==> src/rtl/prio_arbiter.sv <==
// prio_arbiter: 8-requester arbiter with fixed/round-robin priority, hold timeout and one-cycle gap.
module prio_arbiter #(
  parameter int MAX_HOLD = 16,
  parameter int CNT_W    = 5
) (
  input  logic       clk,
  input  logic       rst_n,
  input  logic [7:0] req,
  input  logic       rr_mode,
  output logic [7:0] gnt,
  output logic [2:0] gnt_idx,
  output logic       gnt_valid,
  output logic       timeout
);
  typedef enum logic [1:0] {IDLE, GRANT, GAP} state_t;
  state_t           r_state;
  logic [CNT_W-1:0] r_hold;
  logic [2:0]       r_last;
  logic [2:0]       w_fix;
  logic [2:0]       w_rr;
  logic [2:0]       w_win;
  // Later loop iterations overwrite earlier ones, so the highest-priority hit wins.
  always_comb begin
    w_fix = '0;
    for (int k = 0; k < 8; k++)
      if (req[k]) w_fix = 3'(k);
    w_rr = r_last;
    for (int k = 8; k >= 1; k--)
      if (req[r_last - 3'(k)]) w_rr = r_last - 3'(k);
    w_win = rr_mode ? w_rr : w_fix;
  end
  // IDLE and GAP both arbitrate; GAP exists only to force the zero cycle after a grant.
  always_ff @(posedge clk or negedge rst_n) begin
    if (!rst_n) begin
      r_state   <= IDLE;
      r_hold    <= '0;
      r_last    <= '0;
      gnt       <= '0;
      gnt_idx   <= '0;
      gnt_valid <= 1'b0;
      timeout   <= 1'b0;
    end else begin
      timeout <= 1'b0;
      if (r_state == GRANT) begin
        if (req[gnt_idx] && r_hold < CNT_W'(MAX_HOLD)) begin
          r_hold <= r_hold + 1'b1;
        end else begin
          gnt       <= '0;
          gnt_valid <= 1'b0;
          timeout   <= req[gnt_idx];
          r_state   <= GAP;
        end
      end else if (|req) begin
        gnt       <= 8'b1 << w_win;
        gnt_idx   <= w_win;
        gnt_valid <= 1'b1;
        r_last    <= w_win;
        r_hold    <= CNT_W'(1);
        r_state   <= GRANT;
      end else begin
        r_state <= IDLE;
      end
    end
  end
endmodule

==> config.mk <==
export PLATFORM = asap7
export DESIGN_NAME = prio_arbiter
export DESIGN_NICKNAME = d
export VERILOG_FILES = /design/src/rtl/prio_arbiter.sv
export SDC_FILE = /design/constraint.sdc
export NUM_CORES = 1
export LEC_CHECK = 0
export ABC_AREA = 0
export BUFFER_PORTS_ARGS = -buffer_cell BUFx3_ASAP7_75t_R
export CAP_MARGIN = 20
export CORE_MARGIN = 1
export CORE_UTILIZATION = 59
export CORNER = BC
export CTS_CLUSTER_SIZE = 12
export DETAILED_ROUTE_END_ITERATION = 8
export PLACE_DENSITY_LB_ADDON = 0.3
export SLEW_MARGIN = 25
export SYNTH_ARGS = -nofsm -noshare
export SYNTH_HDL_FRONTEND = slang
export SYNTH_SLANG_ARGS = --single-unit
==> constraint.sdc <==
# times in ps, capacitances in fF
create_clock -name clk -period 320 [get_ports clk]
set_input_delay 48 -clock clk [delete_from_list [all_inputs] [get_ports clk]]
set_output_delay 48 -clock clk [all_outputs]
set_load 2 [all_outputs]
## Yosys cells after proc, flatten, opt, wreduce, memory -nomap -nowiden

Index checks and enable logic that the tools add are counted.

- Add/subtract/negate cells: 8
- $lt $le $gt $ge: 9
- Equality and inequality tests: 3
- Shift-type cells: 1
- Muxes and demuxes: 45
- Bitwise gates (word level): 1
- Reduce and logical (&&, ||, !) cells: 6

Operator list:

| operator | count |
|---|---|
| $mux 3 | 13 |
| $lt 3x4->1 const B | 8 |
| $bmux 1 s3 | 8 |
| $mux 8 | 3 |
| $mux 1 | 15 |
| $mux 5 | 3 |
| $sub 3x3->3 const B | 4 |
| $reduce_or 8->1 | 1 |
| $shl 1x3->8 const A | 1 |
| $mux 2 | 3 |
| $reduce_and 2->1 | 3 |
| $sub 3x2->3 const B | 2 |
| $add 5x1->5 const B | 1 |
| $lt 5x5->1 const B | 1 |
| $sub 3x1->3 const B | 1 |
| $eq 2x1->1 const B | 1 |
| $ne 2x1->1 const B | 1 |
| $ne 2x2->1 const B | 1 |
| $reduce_bool 2->1 | 1 |
| $logic_and 1x1->1 | 1 |
| $not 1->1 | 1 |

- Flip-flop bits (word level): 20
- Bits of input ports: 11
- Output and inout port bits: 13
- Logic and storage cells: 79

## Logic depth before layout (Yosys ltp)

Gate-level depths: netlist of the first run.

- Depth in word-level cells: 14
- Mapped depth: 10
- Depth with buffers taken out: 8

## Worst setup path before layout of the first run

No wires, ideal clock.

- Path kind: register to register
- Start: reg gnt_idx[1]
- End: reg r_hold[3]
- Setup time: 14.7 ps
- Arrival: 247.6 ps
- Data required time: 305.3 ps
- Setup slack: 57.7 ps
- Cell stages (with the launch flop): 11
- Path buffers: 3
- Clock period less this slack: 262.3 ps
- Cell sequence: DFFASRHQNx1 -> BUFx6f -> BUFx12f -> BUFx3 -> OA211x2 -> OR3x1 -> AO21x1 -> AO21x1 -> OR4x1 -> XOR2x2 -> AND2x2

- Longest elaborated chain between the ends: 5

RTL lines:

| what | line | source |
|---|---|---|
| start, declared | 11 | `output logic [2:0] gnt_idx,` |
| start signal, assigned | 55 | `gnt_idx <= w_win;` |
| $bmux 1 s3 | 45 | `if (req[gnt_idx] && r_hold < CNT_W'(MAX_HOLD)) begin` |
| $mux 1 (not written as such) | 45 |  |
| $logic_and 1x1->1 | 45 |  |
| $ne 2x1->1 (no source line) | -- |  |
| $reduce_and 2->1 (no source line) | -- |  |
| end signal, assigned | 46 | `r_hold <= r_hold + 1'b1;` |
| end, declared | 17 | `logic [CNT_W-1:0] r_hold;` |

Every way passes these cells. The select of a mux whose other input is x is not followed.
A chain may end at the register's enable or synchronous reset.

## Worst setup path after layout of the first run

- Start: reg gnt_idx[0]
- End: reg gnt[0]

- Longest elaborated chain between the ends: 14
- Elaborated cells on any way between the ends: 37
- Classes of those cells: add/sub (7); eq/ne (1); shift (1); mux (26); reduce/logical (2)

RTL lines:

| what | line | source |
|---|---|---|
| $sub 3x3->3 | -- |  |
| $bmux 1 s3 | -- |  |
| $mux 1 | -- |  |
| $mux 3 (8 in a row) | -- |  |
| $shl 1x3->8 | -- |  |
| $mux 8 (2 in a row) | -- |  |
| end signal, assigned | 54 | `gnt <= 8'b1 << w_win;` |
| end, declared | 10 | `output logic [7:0] gnt,` |

Parallel ways exist; a longest one is shown, timed or not. The select of a mux whose other input is x is not followed.

==> impl_metrics.toml, run 1 <==
[sta]
hold_ws_ps = 10.9
final_max_slew_viol_count = 0
max_freq_mhz = 3500
finClkSkew_ps = 3.03
rsz0062_at_grt = "no"
fin_tns_setup_ps = 0
worst_pin_slew_ps = 60.7
slew_headroom_pct = 81.0
layout_setup_ws_ps = 34.7
finalCritPeriodShare_pct = 89.2
setup_viol = 0
finalHoldViolCount = 0
fin_crit_ps = 285

[placement]
io_buffers = 23
place_congestion = 0.522
pre_cts_ws_ps = 40.5
dpl.hpwl_um = 390

[floorplan]
rows = 24
initial_core_util_pct = 60.8
dieArea_um2 = 74.0
core_area_um2 = 42.3
ios = 24
die_h_um = 8.60
die_w_um = 8.60

[logic_synthesis]
post-synth-top-count-cell = "INVx1"
ys_warn_count = 1
synth_seq_cells = 20
synth_area_um2 = 25.7
synth.largest_area_cell = "DFFASRHQNx1"
async_flop_share_pct = 100
avgSynthCellArea_um2 = 0.126
synth.area.top_cells = "DFFASRHQNx1, OA211x2, NAND2x1, OR3x1, INVx1"
ys.flop_type = "DFFASRHQNx1"
synth_cells = 205
seq_area_frac_synth_pct = 29.5
synth_top_area_share_pct = 29.5
yosysUniqueCellTypes = 32
synthTopCellsByCount = "INVx1, DFFASRHQNx1, OA211x2"

[power]
pwr-share-comb_pct = 81.5
p_int_uw = 551
p_seq_share_pct = 14.2
p_sw_uw = 496
power.share.clock_pct = 4.3
swShare_pct = 47.4
vdd_drop_max_v = 0.00500
report.power.total_mw = 1.05
cellLeakagePower_nw = 16.5
power_density_mw_per_mm2 = 35200

[global_routing]
track_usage_pct = 8.09
overflow = 0
grt_pass1_wl_um = 805
grt_max_degree = 35
first_global_vias = 1790

[clock_tree]
numCtsBuffers = 3
cts.clk_slew.worst_paths_ps = 27
htree_levels = 1
cts_tree = "done"
cts_buffer_depth = 2
ctsHoldBuffers = 0
cts-root-buf = "BUFx2"
clk_latency_ps = 34
cts_resized = 0
cts.sinks = 20
cts_setup_buffers = 0

[final_layout]
drive_gt1_share_pct = 35.0
fillers = 248
fin_util_pct = 70.2
multi_input_area_um2 = 16.1
antennaDiodeCount = 0
syn_to_final_growth_pct = 15.5
layout.nets = 258
seq_area_um2 = 7.58

[setup_path]
required_ps = 343
crit_path_max_fanout = 22
crit_arrival_ps = 308
cp-start-kind = "register"
cp-end-kind = "register"
path_class = "reg2reg"

[routing]
viasPerCell = 7.01
first_iter_violations = 43
routed_wl_um = 490
ant_nets = 0
drc = 0
avgRoutedWirePerCell_um = 1.67
num_vias = 2061
wl_m3_um = 245
drt-pass1-iter-count = 3
wl_m4_um = 51
routedLengthm2_um = 181

[worst_hold_path]
holdCritPathClass = "in2async"

[run_status]
outcome = "finished clean"

[run]
max_cap_viol_count = 0
[power groups by stage]
stage	registers [mW]	logic, mW	clock network, mW
after floorplan	0.152	0.764	0
after global placement	0.151	0.844	0
after detailed placement	0.152	0.849	0
after CTS	0.149	0.851	0.0448
after global routing	0.150	0.889	0.0466
final	0.149	0.853	0.0447
[worst paths after layout]
path                                   end  depth (start not counted)  slack [ps]        from
worst max-delay path                gnt[0]                          9          35  gnt_idx[0]
worst min-delay path                gnt[3]                          1          11       rst_n
worst max register to register      gnt[0]                          9          35  gnt_idx[0]
worst min register to register   gnt_valid                          1          38   gnt_valid
max in group asynchronous       gnt_idx[0]                          1         294       rst_n
min in group clk                 gnt_valid                          1          38   gnt_valid
[routing by layer]
layer | GRT usage [%] | share of wire [%]
M7 | 0 | 0
M6 | 0 | 0
M5 | 1.67 | 2.2
M4 | 1.76 | 10
M3 | 16.2 | 50
M2 | 19.3 | 37
[critical path, cell delays in order (launching register included)]
cell and delay, ps:
DFFASRHQNx1 46, BUFx3 29, NAND2x1 21, XNOR2x2 30, OR3x1 31, AND4x1 16, OA211x2 29, OR4x1 32
NAND3x1 16, AO32x1 21
[cells in the final DEF (no fill, tap or decap), drive strengths merged, types with 7 or more instances in the layout]
cell type | synthesis | final
NOR2 | 7 | 7
NAND2 | 20 | 20
AO21 | 10 | 10
TIEHI | 1 | 20
OA211 | 20 | 20
OR3 | 18 | 18
DFFASRHQN | 20 | 20
OA21 | 9 | 9
BUF | 8 | 29
AO32 | 9 | 9
INV | 25 | 26
AND2 | 12 | 12
[flip-flops by register name (all words and copies together), names as in the netlist]
register,cells
gnt,8
r_hold,5
gnt_idx,3
r_state,2
gnt_valid,1
timeout,1
[cell families after synthesis]
family / after synthesis / share of synthesized area [%]
xor gates and xnor gates: 8 / 4.99
other: 1 / 0.170
DFF: 20 / 29.5
buffers and inverters: 33 / 7.65
AOI/OAI and AO/OA: 58 / 25.3
and+or+nand+nor: 85 / 32.4
[layout make-up]
cell class                 instances  share of cell area [%]
clock inverter                     1                   0.245
timing repair buffer              26                    7.85
clock buffer                       3                   0.736
tie                               20                    2.94
inverter                          25                    3.68
multi-input combinational        151                    54.3
sequential                        20                    25.5
tap                               48                    4.71
[metrics by stage]
step	instance area (µm²)	cells
final	29.7	294
after global routing	29.7	294
after CTS	29.7	294
after detailed placement	29.4	290
after global placement	29.4	290
after floorplan	26.6	224
Power figures use the tool's default switching activity.
==> run 2: changes to the inputs <==
--- a/config.mk
+++ b/config.mk
@@ -8,8 +8,7 @@
 export ABC_AREA = 0
 export BUFFER_PORTS_ARGS = -buffer_cell BUFx3_ASAP7_75t_R
 export CAP_MARGIN = 20
-export CORE_MARGIN = 1
-export CORE_UTILIZATION = 59
+export CORE_UTILIZATION = 63
 export CORNER = BC
 export CTS_CLUSTER_SIZE = 12
 export DETAILED_ROUTE_END_ITERATION = 8
==> constraint.sdc (replaced) <==
# times in ps, capacitances in fF
create_clock -name clk -period 370 [get_ports clk]
set_input_delay 55.5 -clock clk [delete_from_list [all_inputs] [get_ports clk]]
set_output_delay 55.5 -clock clk [all_outputs]
set_load 2 [all_outputs]
==> run 2 against run 1 <==
  * Sequential cell count did not move
  * Maximum frequency fell by 3.2%
  * Core utilization rose by 5.1 points
  * Critical path depth did not move
  * Clock skew fell by 0.60 ps
  * Die area fell by 4.9%
  * Via count did not move
  * Global-route usage rose by 0.54 points
  * Cell count fell by 1.0%
==> impl_metrics.toml, run 2 (synthesis gave the netlist of run 1 again) <==
[global_routing]
first_global_vias = 1767
use_m2_pct = 18.9
grt_max_degree = 35
track_usage_pct = 8.63
overflow = 0
busiest_layer = "M3"
grt_pass1_wl_um = 784
grt.m4_usage_pct = 1.20
m3_usage_pct = 19.3

[floorplan]
rows = 23
initial_core_util_pct = 65.6
die_w_um = 8.39
die_h_um = 8.39
core_area_um2 = 39.2
ios = 24
dieArea_um2 = 70.4

[power]
cellLeakagePower_nw = 16.3
vdd_drop_max_v = 0.00784
power_density_mw_per_mm2 = 30400

[setup_path]
crit_path_max_fanout = 34
path_class = "reg2reg"
crit_arrival_ps = 315
cp-start-kind = "register"
cp-end-kind = "register"
required_ps = 390

[final_layout]
layout_common_cells = "BUFx3, INVx1, OA211x2, DFFASRHQNx1, TIEHIx1"
largest_register_ffs = 8
syn_to_final_growth_pct = 14.7
layout.nets = 258
final_common_cell = "BUFx3"
drive_gt1_share_pct = 34.7
antennaDiodeCount = 0
top_regs = "gnt: 8 flops, r_hold: 5 flops, gnt_idx: 3 flops"
stdcell_area_um2 = 29.5
top_register = "gnt"

[sta]
worst_pin_slew_ps = 69.7
rsz0062_at_grt = "no"
fin_tns_setup_ps = 0
slew_headroom_pct = 78.2
max_freq_mhz = 3390
finalCritPeriodShare_pct = 79.7
final_max_slew_viol_count = 0
fin_crit_ps = 295
setup_viol = 0
finClkSkew_ps = 2.43
finalHoldViolCount = 0

[clock_tree]
clk_latency_ps = 33
cts.clk_slew.worst_paths_ps = 22
cts-root-buf = "BUFx2"
cts_setup_buffers = 0
cts_tree = "done"
ctsHoldBuffers = 0
cts.sinks = 20
htree_levels = 1
numCtsBuffers = 3
cts_buffer_depth = 2
cts_resized = 0

[run]
max_cap_viol_count = 0

[worst_hold_path]
holdCritPathClass = "in2async"

[routing]
avgRoutedWirePerCell_um = 1.65
routed_wl_um = 481
drc = 0
first_iter_violations = 32
drt-pass1-iter-count = 2
ant_nets = 0
num_vias = 2061
viasPerCell = 7.08

[placement]
io_buffers = 23
place_congestion = 0.539
placed_area_um2 = 29.3
dpl.hpwl_um = 389

[run_status]
outcome = "finished clean"
[run 2: critical path: stages, from the launching register on]
cell and delay [ps]:
DFFASRHQNx1 41, BUFx3 35, NAND2x1 24, XNOR2x2 30
OR3x1 30, AND4x1 16, OA211x2 29, OR4x1 32
NAND3x1 17, AO32x1 21
[run 2: area by class of cell]
type,instances,area [µm²]
multi-input combinational,151,16.1
fill,226,9.71
sequential,20,7.58
timing repair buffer,26,2.27
tap,46,1.34
inverter,25,1.09
tie,20,0.875
clock buffer,3,0.219
[run 2: final timing paths]
path | cells after the start | slack (ps) | end | startpoint
max in group asynchronous | 1 | 336 | r_state[0] | rst_n
worst max register to register | 9 | 75 | gnt[1] | gnt_idx[1]
worst min register to register | 1 | 38 | gnt_valid | gnt_valid
worst min-delay path | 1 | 22 | gnt[2] | rst_n
worst max-delay path | 9 | 75 | gnt[1] | gnt_idx[1]
min in group clk | 1 | 38 | gnt_valid | gnt_valid
[run 2: stage by stage]
stage | power [mW] | hold slack [ps] | std cells | setup slack [ps] | utilization (%)
after global routing | 0.928 | 21.6 | 291 | 66.4 | 75.3
after global placement | 0.857 | 38.2 | 288 | 88.7 | 74.7
after detailed placement | 0.861 | 38.8 | 288 | 84.8 | 74.7
final | 0.898 | 22.2 | 291 | 75.2 | 75.3
after floorplan | 0.793 | 37.1 | 224 | 108 | -
after CTS | 0.894 | 22.3 | 291 | 80.2 | 75.3
[run 2: routing by layer]
layer / wire [µm] / up-vias
M6: 0 / 0
M7: 0 / -
M2: 162 / 1113
M3: 255 / 133
M5: 13 / 0
M1: - / 801
M4: 49 / 14
[run 2: power breakdown]
part | switching (mW) | leakage [nW] | internal, mW
sequential | 0.0147 | 2.18 | 0.114
clock | 0.0224 | 0.130 | 0.0111
combinational | 0.388 | 14.0 | 0.348
